--- src/rtl/jtag_tap_ctrl_if.sv ---
// rtl/jtag_tap_ctrl_if.sv - JTAG pin bundle between a scan master and the TAP slave
interface jtag_tap_ctrl_if;
  logic tms;
  logic tdi;
  logic tdo;
  logic tdo_en;

  modport master (output tms, output tdi, input tdo, input tdo_en);
  modport slave  (input tms, input tdi, output tdo, output tdo_en);
endinterface

--- src/rtl/jtag_tap_ctrl.sv ---
// rtl/jtag_tap_ctrl.sv - 1149.1-style TAP slave with IR, BYPASS, optional IDCODE and user data registers
// Optional IDCODE register enabled by defining JTAG_TAP_IDCODE_EN; otherwise opcode 1 and reset select BYPASS.
module jtag_tap_ctrl #(
  parameter int          IR_WIDTH   = 4,
  parameter int          DR_WIDTH   = 32,
  parameter int          NUM_UDR    = 2,
  parameter logic [31:0] IDCODE_VAL = 32'h1234_5001
) (
  input  logic                         tck,
  input  logic                         trst,
  jtag_tap_ctrl_if.slave               jtag,
  output logic [IR_WIDTH-1:0]          ir_q,
  output logic [3:0]                   tap_state,
  input  logic [NUM_UDR*DR_WIDTH-1:0]  udr_capture_data,
  output logic [NUM_UDR*DR_WIDTH-1:0]  udr_update_data,
  output logic [NUM_UDR-1:0]           udr_update_pulse
);

  typedef enum logic [3:0] {
    TLR   = 4'hF, RTI   = 4'hC,
    SELDR = 4'h7, CAPDR = 4'h6, SHDR  = 4'h2, EX1DR = 4'h1,
    PDR   = 4'h3, EX2DR = 4'h0, UPDDR = 4'h5,
    SELIR = 4'h4, CAPIR = 4'hE, SHIR  = 4'hA, EX1IR = 4'h9,
    PIR   = 4'hB, EX2IR = 4'h8, UPDIR = 4'hD
  } tap_state_e;

`ifdef JTAG_TAP_IDCODE_EN
  localparam logic [IR_WIDTH-1:0] IR_RESET = IR_WIDTH'(1);
`else
  localparam logic [IR_WIDTH-1:0] IR_RESET = '1;
`endif

  if (IR_WIDTH < 2) begin : g_chk_ir_width
    $error("jtag_tap_ctrl: IR_WIDTH must be >= 2");
  end
  if (DR_WIDTH < 1) begin : g_chk_dr_width
    $error("jtag_tap_ctrl: DR_WIDTH must be >= 1");
  end
  if (NUM_UDR + 2 > (1 << IR_WIDTH) - 1) begin : g_chk_num_udr
    $error("jtag_tap_ctrl: too many user data registers for IR_WIDTH");
  end
  if (IDCODE_VAL[0] != 1'b1) begin : g_chk_idcode
    $error("jtag_tap_ctrl: IDCODE_VAL bit 0 must be 1");
  end

  tap_state_e                              state_q, state_d;
  logic [IR_WIDTH-1:0]                     ir_d;
  logic [IR_WIDTH-1:0]                     ir_sr_q, ir_sr_d;
  logic                                    byp_q, byp_d;
  logic [NUM_UDR-1:0][DR_WIDTH-1:0]        udr_sr_q, udr_sr_d;
  logic [NUM_UDR-1:0][DR_WIDTH-1:0]        upd_q, upd_d;
  logic [NUM_UDR-1:0]                      pulse_q, pulse_d;
  logic                                    tdo_q, tdo_d;
  logic                                    tdo_en_q, tdo_en_d;
  logic                                    sel_idcode;
  logic [NUM_UDR-1:0]                      sel_udr;
  logic                                    dr_tdo;
`ifdef JTAG_TAP_IDCODE_EN
  logic [31:0]                             id_sr_q, id_sr_d;
`endif

  always_ff @(posedge tck) begin
    if (trst) begin
      state_q  <= TLR;
      ir_q     <= IR_RESET;
      ir_sr_q  <= '0;
      byp_q    <= 1'b0;
      udr_sr_q <= '0;
      upd_q    <= '0;
      pulse_q  <= '0;
      tdo_q    <= 1'b0;
      tdo_en_q <= 1'b0;
`ifdef JTAG_TAP_IDCODE_EN
      id_sr_q  <= '0;
`endif
    end else begin
      state_q  <= state_d;
      ir_q     <= ir_d;
      ir_sr_q  <= ir_sr_d;
      byp_q    <= byp_d;
      udr_sr_q <= udr_sr_d;
      upd_q    <= upd_d;
      pulse_q  <= pulse_d;
      tdo_q    <= tdo_d;
      tdo_en_q <= tdo_en_d;
`ifdef JTAG_TAP_IDCODE_EN
      id_sr_q  <= id_sr_d;
`endif
    end
  end

  always_comb begin
    state_d = state_q;
    unique case (state_q)
      TLR:     state_d = jtag.tms ? TLR   : RTI;
      RTI:     state_d = jtag.tms ? SELDR : RTI;
      SELDR:   state_d = jtag.tms ? SELIR : CAPDR;
      CAPDR:   state_d = jtag.tms ? EX1DR : SHDR;
      SHDR:    state_d = jtag.tms ? EX1DR : SHDR;
      EX1DR:   state_d = jtag.tms ? UPDDR : PDR;
      PDR:     state_d = jtag.tms ? EX2DR : PDR;
      EX2DR:   state_d = jtag.tms ? UPDDR : SHDR;
      UPDDR:   state_d = jtag.tms ? SELDR : RTI;
      SELIR:   state_d = jtag.tms ? TLR   : CAPIR;
      CAPIR:   state_d = jtag.tms ? EX1IR : SHIR;
      SHIR:    state_d = jtag.tms ? EX1IR : SHIR;
      EX1IR:   state_d = jtag.tms ? UPDIR : PIR;
      PIR:     state_d = jtag.tms ? EX2IR : PIR;
      EX2IR:   state_d = jtag.tms ? UPDIR : SHIR;
      UPDIR:   state_d = jtag.tms ? SELDR : RTI;
      default: state_d = TLR;
    endcase
  end

  // Anything not decoded as IDCODE or a UDR falls through to the bypass path.
  always_comb begin
    sel_idcode = 1'b0;
    sel_udr    = '0;
`ifdef JTAG_TAP_IDCODE_EN
    sel_idcode = (ir_q == IR_WIDTH'(1));
`endif
    for (int k = 0; k < NUM_UDR; k++) begin
      sel_udr[k] = (ir_q == IR_WIDTH'(k + 2));
    end
  end

  always_comb begin
    dr_tdo = byp_q;
`ifdef JTAG_TAP_IDCODE_EN
    if (sel_idcode) dr_tdo = id_sr_q[0];
`endif
    for (int k = 0; k < NUM_UDR; k++) begin
      if (sel_udr[k]) dr_tdo = udr_sr_q[k][0];
    end
  end

  always_comb begin
    ir_d     = ir_q;
    ir_sr_d  = ir_sr_q;
    byp_d    = byp_q;
    udr_sr_d = udr_sr_q;
    upd_d    = upd_q;
    pulse_d  = '0;
    tdo_d    = tdo_q;
    tdo_en_d = (state_q == SHIR) || (state_q == SHDR);
`ifdef JTAG_TAP_IDCODE_EN
    id_sr_d  = id_sr_q;
`endif
    case (state_q)
      CAPIR: ir_sr_d = IR_WIDTH'(1);
      SHIR: begin
        tdo_d                 = ir_sr_q[0];
        ir_sr_d               = ir_sr_q >> 1;
        ir_sr_d[IR_WIDTH-1]   = jtag.tdi;
      end
      UPDIR: ir_d = ir_sr_q;
      CAPDR: begin
        byp_d = 1'b0;
`ifdef JTAG_TAP_IDCODE_EN
        if (sel_idcode) id_sr_d = IDCODE_VAL;
`endif
        for (int k = 0; k < NUM_UDR; k++) begin
          if (sel_udr[k]) udr_sr_d[k] = udr_capture_data[k*DR_WIDTH +: DR_WIDTH];
        end
      end
      SHDR: begin
        tdo_d = dr_tdo;
        byp_d = jtag.tdi;
`ifdef JTAG_TAP_IDCODE_EN
        if (sel_idcode) begin
          id_sr_d     = id_sr_q >> 1;
          id_sr_d[31] = jtag.tdi;
        end
`endif
        for (int k = 0; k < NUM_UDR; k++) begin
          if (sel_udr[k]) begin
            udr_sr_d[k]             = udr_sr_q[k] >> 1;
            udr_sr_d[k][DR_WIDTH-1] = jtag.tdi;
          end
        end
      end
      UPDDR: begin
        for (int k = 0; k < NUM_UDR; k++) begin
          if (sel_udr[k]) begin
            upd_d[k]   = udr_sr_q[k];
            pulse_d[k] = 1'b1;
          end
        end
      end
      default: ;
    endcase
    if (state_d == TLR) ir_d = IR_RESET;
  end

  assign jtag.tdo         = tdo_q;
  assign jtag.tdo_en      = tdo_en_q;
  assign tap_state        = state_q;
  assign udr_update_data  = upd_q;
  assign udr_update_pulse = pulse_q;

endmodule

--- src/flat_wrapper.sv ---
// flat-port wrapper written by rule: the top's interface ports become plain ports
module jtag_tap_ctrl_flat 
#(
  parameter int          IR_WIDTH   = 4,
  parameter int          DR_WIDTH   = 32,
  parameter int          NUM_UDR    = 2,
  parameter logic [31:0] IDCODE_VAL = 32'h1234_5001
)
  (tck, trst, ir_q, tap_state, udr_capture_data, udr_update_data, udr_update_pulse, jtag_tms, jtag_tdi, jtag_tdo, jtag_tdo_en);
  jtag_tap_ctrl_if jtag_i ();
  input  logic tck;
  input  logic trst;
  output logic [IR_WIDTH-1:0] ir_q;
  output logic [3:0] tap_state;
  input  logic [NUM_UDR*DR_WIDTH-1:0] udr_capture_data;
  output logic [NUM_UDR*DR_WIDTH-1:0] udr_update_data;
  output logic [NUM_UDR-1:0] udr_update_pulse;
  input wire logic [$bits(jtag_i.tms)-1:0] jtag_tms;
  input wire logic [$bits(jtag_i.tdi)-1:0] jtag_tdi;
  output wire logic [$bits(jtag_i.tdo)-1:0] jtag_tdo;
  output wire logic [$bits(jtag_i.tdo_en)-1:0] jtag_tdo_en;
  assign jtag_i.tms = jtag_tms;
  assign jtag_i.tdi = jtag_tdi;
  assign jtag_tdo = jtag_i.tdo;
  assign jtag_tdo_en = jtag_i.tdo_en;
  jtag_tap_ctrl #(.IR_WIDTH(IR_WIDTH), .DR_WIDTH(DR_WIDTH), .NUM_UDR(NUM_UDR), .IDCODE_VAL(IDCODE_VAL)) u_core (.tck(tck), .trst(trst), .jtag(jtag_i), .ir_q(ir_q), .tap_state(tap_state), .udr_capture_data(udr_capture_data), .udr_update_data(udr_update_data), .udr_update_pulse(udr_update_pulse));
endmodule
--- config.mk ---
export PLATFORM = asap7
export DESIGN_NAME = jtag_tap_ctrl_flat
export DESIGN_NICKNAME = d
export VERILOG_FILES = /design/src/rtl/jtag_tap_ctrl_if.sv /design/src/rtl/jtag_tap_ctrl.sv /design/src/flat_wrapper.sv
export SDC_FILE = /design/constraint.sdc
export NUM_CORES = 1
export LEC_CHECK = 0
export BUFFER_PORTS_ARGS = -buffer_cell BUFx2_ASAP7_75t_R
export CELL_PAD_IN_SITES_DETAIL_PLACEMENT = 0
export CELL_PAD_IN_SITES_GLOBAL_PLACEMENT = 1
export CORE_AREA = 0.5 0.5 15.9 16.1
export CORNER = WC
export CTS_CLUSTER_DIAMETER = 30
export DETAILED_ROUTE_END_ITERATION = 8
export DIE_AREA = 0 0 16.4 16.6
export GPL_ROUTABILITY_DRIVEN = 0
export PLACE_DENSITY = 0.93
export SKIP_CTS_REPAIR_TIMING = 1
export SYNTH_ARGS = -nofsm -noshare
export SYNTH_HDL_FRONTEND = slang
export SYNTH_SLANG_ARGS = --single-unit
--- constraint.sdc ---
# times in ps, capacitances in fF
create_clock -name tck -period 440 [get_ports tck]
set_clock_uncertainty 20 [all_clocks]
set_input_delay 66 -clock tck [delete_from_list [all_inputs] [get_ports tck]]
set_output_delay 66 -clock tck [all_outputs]
set_load 2 [all_outputs]
Word-level counts from Yosys, hierarchy flattened
Index checks and enable logic that the tools add are counted.
- $add $sub $neg: 0
- multiply operators: 0
- divide/modulo/power cells: 0
- $lt $le $gt $ge: 0
- eq/ne operators: 22
- shift-type cells: 0
- mux-type cells: 25
- bitwise operators: 1
- reduce and logical (&&, ||, !) cells: 14
- operators with widths (kind ; count):
    two-way mux 32 bit ; 4
    case mux 64 bit (2 select lines) ; 1
    case mux 4 bit (12 select lines) ; 1
    == test 4 bit, second input constant ; 9
    == test 4 x 2 -> 1 bit, second input constant ; 4
    == test 4 x 3 -> 1 bit, second input constant ; 4
    two-way mux 2 bit ; 6
    two-way mux 3 bit ; 4
    inequality test 2 x 1 -> 1 bit, second input constant ; 4
    case mux 4 bit (2 select lines) ; 1
    OR reduction 2 bit ; 4
    AND reduction 3 bit ; 2
    nonzero test 2 bit ; 3
    two-way mux 1 bit ; 5
    == test 4 x 1 -> 1 bit, second input constant ; 1
    zero test 4 bit ; 1
    two-way mux 4 bit ; 1
    case mux 1 bit (2 select lines) ; 2
    AND reduction 2 bit ; 2
    OR reduction 3 bit ; 1
    logical OR 1 bit ; 1
    NOT 1 bit ; 1
- flip-flop bits (word level): 145
- latch bits: 0
- memory bits (writable): 0
- memory bits (read-only): 0
- bits of input ports: 68
- output and inout port bits: 76
- memories: 0

Longest topological paths before layout
Gate-level depths: netlist of run 1.
- depth after elaboration: 5
- depth in mapped cells: 8
- depth with buffers taken out: 4

Least setup slack after synthesis of run 1
Ideal clock, no wire load.
- path kind: reg-to-reg
- start point: register u_core.ir_q[0]
- end point: register u_core.upd_q, in the netlist u_core.udr_update_data[35]
- setup time: 27.3 ps
- data arrival time: 358.3 ps
- data required time: 392.7 ps
- setup slack: 34.4 ps
- stages on the path, launching flop included: 8
- path buffers: 3
- path through: DFFHQNx1 -> INVx2 -> AND4x1 -> BUFx3 -> BUFx2 -> AO21x1 -> OA211x2 -> BUFx3
- cells in the longest elaborated chain, start to end: 2
- RTL lines (what ; line ; text):
    from (decl) ; jtag_tap_ctrl.sv:12 ; output logic [IR_WIDTH-1:0] ir_q,
    from (signal assigned) ; jtag_tap_ctrl.sv:78 ; ir_q <= ir_d;
    == test 4 x 2 -> 1 bit ; jtag_tap_ctrl.sv:123 ; sel_udr[k] = (ir_q == IR_WIDTH'(k + 2));
    AND reduction 2 bit (no source line) ; n/a ;
    to (signal assigned) ; jtag_tap_ctrl.sv:82 ; upd_q <= upd_d;
    to (decl) ; jtag_tap_ctrl.sv:51 ; logic [NUM_UDR-1:0][DR_WIDTH-1:0] upd_q, upd_d;
No other way between the ends.
A chain may end at the register's enable or synchronous reset.

Final worst setup path of run 1
- start point: register u_core.state_q[0] (netlist: u_core.tap_state[0])
- end point: register u_core.udr_sr_q[58] (netlist bit)
- cells in the longest elaborated chain, start to end: 3
- elaborated cells between the ends (all ways): 7
- classes of those cells: eq/ne (4); mux (1); reduce/logical (2)
- RTL lines (what ; line ; text):
    from (decl) ; jtag_tap_ctrl.sv:46 ; tap_state_e state_q, state_d;
    from (signal assigned) ; jtag_tap_ctrl.sv:77 ; state_q <= state_d;
    == test 4 x 2 -> 1 bit or == test 4 x 3 -> 1 bit (tied branches) ; jtag_tap_ctrl.sv:149 ; case (state_q)
    inequality test 2 x 1 -> 1 bit (no source line) or nonzero test 2 bit (tied branches) ; n/a ;
    AND reduction 3 bit (no source line) ; n/a ;
    to (signal assigned) ; jtag_tap_ctrl.sv:81 ; udr_sr_q <= udr_sr_d;
    to (decl) ; jtag_tap_ctrl.sv:50 ; logic [NUM_UDR-1:0][DR_WIDTH-1:0] udr_sr_q, udr_sr_d;
Parallel ways exist; a longest one is shown, timed or not.

==> impl_metrics.tcl, run 1 <==
set metrics [dict create \
    final_max_slew_viol_count 0 \
    cts.htree.levels 4 \
    wl_mm 2.11 \
    combPwrFrac_pct 10.4 \
    area_growth_pct 17.0 \
    rrSetupSlack_ps 8 \
    min_period_ps 432 \
    ys_seq_area_share_pct 40.2 \
    status "complete, no violations" \
    grt_pass1_wl_mm 3.22 \
    first_pass_iters 3 \
    tightest_slew_ps 158 \
    syn_inst 816 \
    port_buffers 143 \
    num_vias 7424 \
    pre_cts_ws_ps -7.25 \
    path_cells "NAND2x1 -> NOR2x2 -> NAND2x1 -> BUFx4 -> AO22x1" \
    power_uw 713 \
    worstPathRequired_ps 520 \
    num-nets-final 1018 \
    via_per_inst 6.89 \
    endpoint_kind "register" \
    root_buffer "BUFx4" \
    dp.cells 971 \
    p_sw_share_pct 25.5 \
    setup-tns-final_ps 0 \
    core-area_um2 236 \
    m4_length_um 191 \
    cts.clk_slew.worst_paths_ps 25 \
    ir_drop_uv 2280 \
    ios 144 \
    fillers 1159 \
    worstPathArrival_ps 513 \
    rsz0062_at_grt "yes" \
    wl_per_cell_um 1.95 \
    routedLengthm2_um 831 \
    hold_class "in -> reg" \
    drc_errors 0 \
    synthesis.nets 884 \
    crit_slowest_cell "DFFHQNx2" \
    timing.slew.headroom_pct 50.7 \
    first_global_vias 6675 \
    startpoint_type "register" \
    fin_cells 1077 \
    tritoncts "done" \
    synth.yosys.warnings 1 \
    max_freq_mhz 2310 \
    die_w_um 16.4 \
    slowest_delay_ps 120 \
    p_int_uw 529 \
    avgSynthCellArea_um2 0.129 \
    finalCritPeriodShare_pct 98.3 \
    worst_path_most_repeated_cell "NAND2x1" \
    p_leak_uw 1.69 \
    syn_area_um2 105 \
    criticalPathCategory "reg -> reg" \
    cts.sinks 145 \
    die_h_um 16.6 \
    timing_hold_violations_final 0 \
    power_frac_seq_pct 44.1 \
    grt_usage_pct 9.14 \
    drt_iter0_markers 139 \
    yosysUniqueCellTypes 32 \
    switchingPower_uw 182 \
    clkLatencyLatePin_ps 128 \
    grt_max_degree 73 \
    crit_fanout 32 \
    ys_ff_latch 145 \
    ant_nets 0 \
    wl_m3_mm 1.02 \
    p_clk_share_pct 45.5 \
    gr-total-overflow 0 \
    setup_viol 0 \
    initial_core_util_pct 44.5 \
    hpwl_mm 1.36 \
    die-area_um2 272 \
    fin_util_pct 52.1 \
    diodes 0 \
    drv_cap 0 \
    cts_made_buffers 17 \
    setup_slack_ps 7.65 \
    power.density_nw_per_um2 5800 \
    clock_path_buffers 2 \
    drive_above_1_share_pct 49.7 \
    rows 57 \
]
## Yosys cell counts, drive strengths merged
| cell | n | share of area, % |
|---|---|---|
| OR2 | 4 | 0.33 |
| OR4 | 1 | 0.097 |
| AND3 | 10 | 0.83 |
| AO32 | 1 | 0.11 |
| INV | 143 | 6.1 |
| OA22 | 62 | 8.6 |
| AO21 | 77 | 6.4 |
| NOR2 | 65 | 5.4 |
| AO22 | 62 | 8.4 |
| OA21 | 3 | 0.29 |
| OR5 | 1 | 0.11 |
| AO221 | 2 | 0.28 |
| AOI221 | 1 | 0.19 |
| AOI21 | 4 | 0.44 |
| AOI211 | 2 | 0.33 |
| BUF | 131 | 11 |
| OAI22 | 1 | 0.14 |
| AND4 | 7 | 0.69 |
| OR3 | 5 | 0.42 |
| DFFHQN | 145 | 40 |
| NAND2 | 17 | 1.5 |
| AND2 | 5 | 0.42 |
| OA211 | 64 | 7.1 |
| OAI21 | 3 | 0.33 |
## worst paths after layout
path / startpoint / endpoint / cells after the start
worst max-delay path: u_core.tap_state[0]$_SDFF_PP1_ / u_core.udr_sr_q[58]$_SDFFE_PP0P_ / 5
worst min-delay path: jtag_tdi / u_core.byp_q$_SDFFE_PP0P_ / 5
worst max register to register: u_core.tap_state[0]$_SDFF_PP1_ / u_core.udr_sr_q[58]$_SDFFE_PP0P_ / 5
worst min register to register: u_core.udr_sr_q[63]$_SDFFE_PP0P_ / u_core.udr_sr_q[63]$_SDFFE_PP0P_ / 1
## cell families (layout without fill, tap and decap cells)
logic type / after synthesis / after routing / share of synthesized area (%)
compound gates: 282 / 282 / 32.7
buf+inv: 274 / 419 / 17.2
flops: 145 / 145 / 40.2
simple gates: 115 / 117 / 9.84
## critical path: cells and delay by family, from the launching register on
kind	cells	cell delay (ps)
buf+inv	1	71
simple gates	3	129
flops	1	120
compound gates	1	53
## metal layers
layer	global-route usage [%]	up-vias	part of all wire [%]
M3	17.8	428	48
M1	-	2970	-
M4	2.86	105	9.1
M6	0	0	0
M5	2.82	0	3.2
M7	0	-	0
M2	21.3	3921	39
## cell usage in the layout (no fill, tap or decap), types with 2 or more instances in the layout
cell,count
BUFx3,7
INVx5,2
AO221x1,2
OA21x2,3
CKINVDCx5p33,2
NOR2x1,64
INVx6,4
AO22x2,50
DFFHQNx1,143
INVx2,4
NAND2x1,15
AOI211x1,2
OA211x2,64
INVx1,136
AND4x1,6
BUFx6f,10
OAI21x1,3
INVx3,3
CKINVDCx8,4
AND3x1,10
OR2x2,4
BUFx2,221
BUFx4,4
AO22x1,12
OA22x2,62
BUFx5,2
BUFx10,16
NAND2x2,4
AO21x1,77
AND2x2,5
BUFx24,2
AOI21x1,4
OR3x1,5
## per-stage QoR
step                hold WS (ps)  instance area, um^2
floorplan                   60.2                  105
global placement            69.6                  110
detailed placement          69.2                  110
CTS                        -41.5                  117
global route                1.81                  123
finish                      4.40                  123
## registers in the layout, summed over array words and instances, names as in the netlist
| register | cells |
|---|---|
| u_core.udr_sr_q | 64 |
| u_core.udr_update_data | 64 |
| u_core.ir_q | 4 |
| u_core.ir_sr_q | 4 |
| u_core.tap_state | 4 |
| u_core.udr_update_pulse | 2 |
| u_core.byp_q | 1 |
| u_core.jtag.tdo | 1 |
| u_core.jtag.tdo_en | 1 |
## cell type report
cell class / count / area [um^2] / share of cell area (%)
multi-input combinational: 399 / 45.0 / 36.6
sequential: 145 / 42.3 / 34.4
timing repair buffer: 244 / 18.8 / 15.3
inverter: 143 / 6.47 / 5.27
clock buffer: 19 / 4.24 / 3.45
tap: 114 / 3.32 / 2.70
clock inverter: 13 / 2.67 / 2.17
## power groups by stage
stage,Clock [uW],Combinational [uW],Sequential (uW)
after floorplan,0,49.5,324
after global placement,0,64.5,325
after detailed placement,0,64.7,325
after CTS,327,64.8,314
after global routing,338,78.0,314
final,324,74.4,314
No activity file was read; power rests on OpenSTA's default activity.
==> run 2, diff against run 1 <==
--- a/config.mk
+++ b/config.mk
@@ -6,13 +6,13 @@
 export NUM_CORES = 1
 export LEC_CHECK = 0
 export BUFFER_PORTS_ARGS = -buffer_cell BUFx2_ASAP7_75t_R
-export CELL_PAD_IN_SITES_DETAIL_PLACEMENT = 0
-export CELL_PAD_IN_SITES_GLOBAL_PLACEMENT = 1
-export CORE_AREA = 0.5 0.5 15.9 16.1
+export CELL_PAD_IN_SITES_DETAIL_PLACEMENT = 1
+export CELL_PAD_IN_SITES_GLOBAL_PLACEMENT = 2
+export CORE_AREA = 0.5 0.5 17.5 17.7
 export CORNER = WC
 export CTS_CLUSTER_DIAMETER = 30
 export DETAILED_ROUTE_END_ITERATION = 8
-export DIE_AREA = 0 0 16.4 16.6
+export DIE_AREA = 0 0 18 18.2
 export GPL_ROUTABILITY_DRIVEN = 0
 export PLACE_DENSITY = 0.93
 export SKIP_CTS_REPAIR_TIMING = 1
==> impl_metrics.tcl, run 2 (same netlist as run 1, synthesis figures left out) <==
set metrics [dict create \
    grt_usage_pct 8.46 \
    die_w_um 18 \
    routed.top_layer "M5" \
    endpoint_kind "primary output" \
    min_period_ps 421 \
    timing.slew.headroom_pct 35.5 \
    grt_max_degree 73 \
    power.density_nw_per_um2 5860 \
    regArea_um2 42.3 \
    grt_pass1_wl_mm 3.50 \
    drv_cap 0 \
    drc_errors 0 \
    worstPathArrival_ps 336 \
    rsz0062_at_grt "no" \
    num_vias 7362 \
    m4_length_um 133 \
    cts.htree.levels 4 \
    cts_made_buffers 17 \
    wl_per_cell_um 2.10 \
    layout_common_cells "BUFx2 (219), DFFHQNx1 (144), INVx1 (136)" \
    layout_commonest_cell "BUFx2" \
    setup_viol 0 \
    fillers 1825 \
    drt_iter0_markers 200 \
    drive_above_1_share_pct 49.2 \
    initial_core_util_pct 36.4 \
    cts.sinks 145 \
    diodes 0 \
    crit_fanout 9 \
    criticalPathCategory "reg -> out" \
    dp.cells 980 \
    die_h_um 18.2 \
    pre_cts_ws_ps -2.23 \
    clkLatencyLatePin_ps 124 \
    hold_slack_ps 10.4 \
    setup-tns-final_ps 0 \
    p_leak_uw 1.66 \
    fin_util_pct 42.0 \
    max_freq_mhz 2370 \
    wl_mm 2.27 \
    core-area_um2 288 \
    final_max_slew_viol_count 0 \
    ant_nets 0 \
    port_buffers 143 \
    ios 144 \
    routedLengthm2_um 979 \
    hpwl_mm 1.48 \
    clock_path_buffers 2 \
    gr-total-overflow 0 \
    tightest_slew_ps 206 \
    timing_hold_violations_final 0 \
    hold_class "in -> reg" \
    startpoint_type "register" \
    status "complete, no violations" \
    num-nets-final 1011 \
    wl_m3_mm 1.08 \
    fin_cells 1082 \
    die-area_um2 328 \
    finalCritPeriodShare_pct 95.8 \
    setup_slack_ps 18.5 \
    area_growth_pct 15.3 \
    worstPathRequired_ps 354 \
    first_pass_iters 3 \
    multi_input_area_um2 44.7 \
    tritoncts "done" \
    ir_drop_uv 2700 \
    rows 63 \
    cts.clk_slew.worst_paths_ps 23 \
    root_buffer "BUFx4" \
    via_per_inst 6.80 \
    first_global_vias 7037 \
]
## run 2: power breakdown
part / switching [uW] / internal, uW / total, uW / leakage, uW
logic: 34.9 / 37.7 / 73.9 / 1.18
clock network: 127 / 194 / 321 / 0.116
registers: 2.37 / 312 / 314 / 0.371
## run 2: final timing paths
| kind | slack [ps] | endpoint | from | cells past startpoint |
|---|---|---|---|---|
| min | 10 | u_core.byp_q$_SDFFE_PP0P_ | jtag_tdi | 5 |
| max | 19 | tap_state[2] | u_core.tap_state[2]$_SDFF_PP1_ | 3 |
| max reg2reg | 19 | u_core.udr_update_data[25]$_SDFFE_PP0P_ | u_core.tap_state[0]$_SDFF_PP1_ | 6 |
| min reg2reg | 72 | u_core.udr_sr_q[63]$_SDFFE_PP0P_ | u_core.udr_sr_q[63]$_SDFFE_PP0P_ | 1 |
## run 2: layer usage
layer	vias up	track usage [%]
M1	2954	-
M2	4010	19.7
M3	300	16.9
M4	98	2.25
M5	0	2.41
M6	0	0
M7	-	0
## run 2: stage by stage
step,total power (uW),cell area [um^2]
after CTS,704,116
after global routing,727,121
final,710,121
after floorplan,374,105
after detailed placement,390,110
after global placement,389,110
## run 2: critical path, stage by stage (launching register included)
cell and delay (ps):
DFFHQNx3 116, INVx3 22, BUFx4f 37, BUFx2 36
## run 2: final cells by class
class,instances,area share (%)
Multi-Input combinational cell,397,36.9
Sequential cell,145,34.9
Timing Repair Buffer,239,15.1
Inverter,143,5.34
Clock buffer,24,4.13
Tap cell,126,3.03
Clock inverter,8,0.602
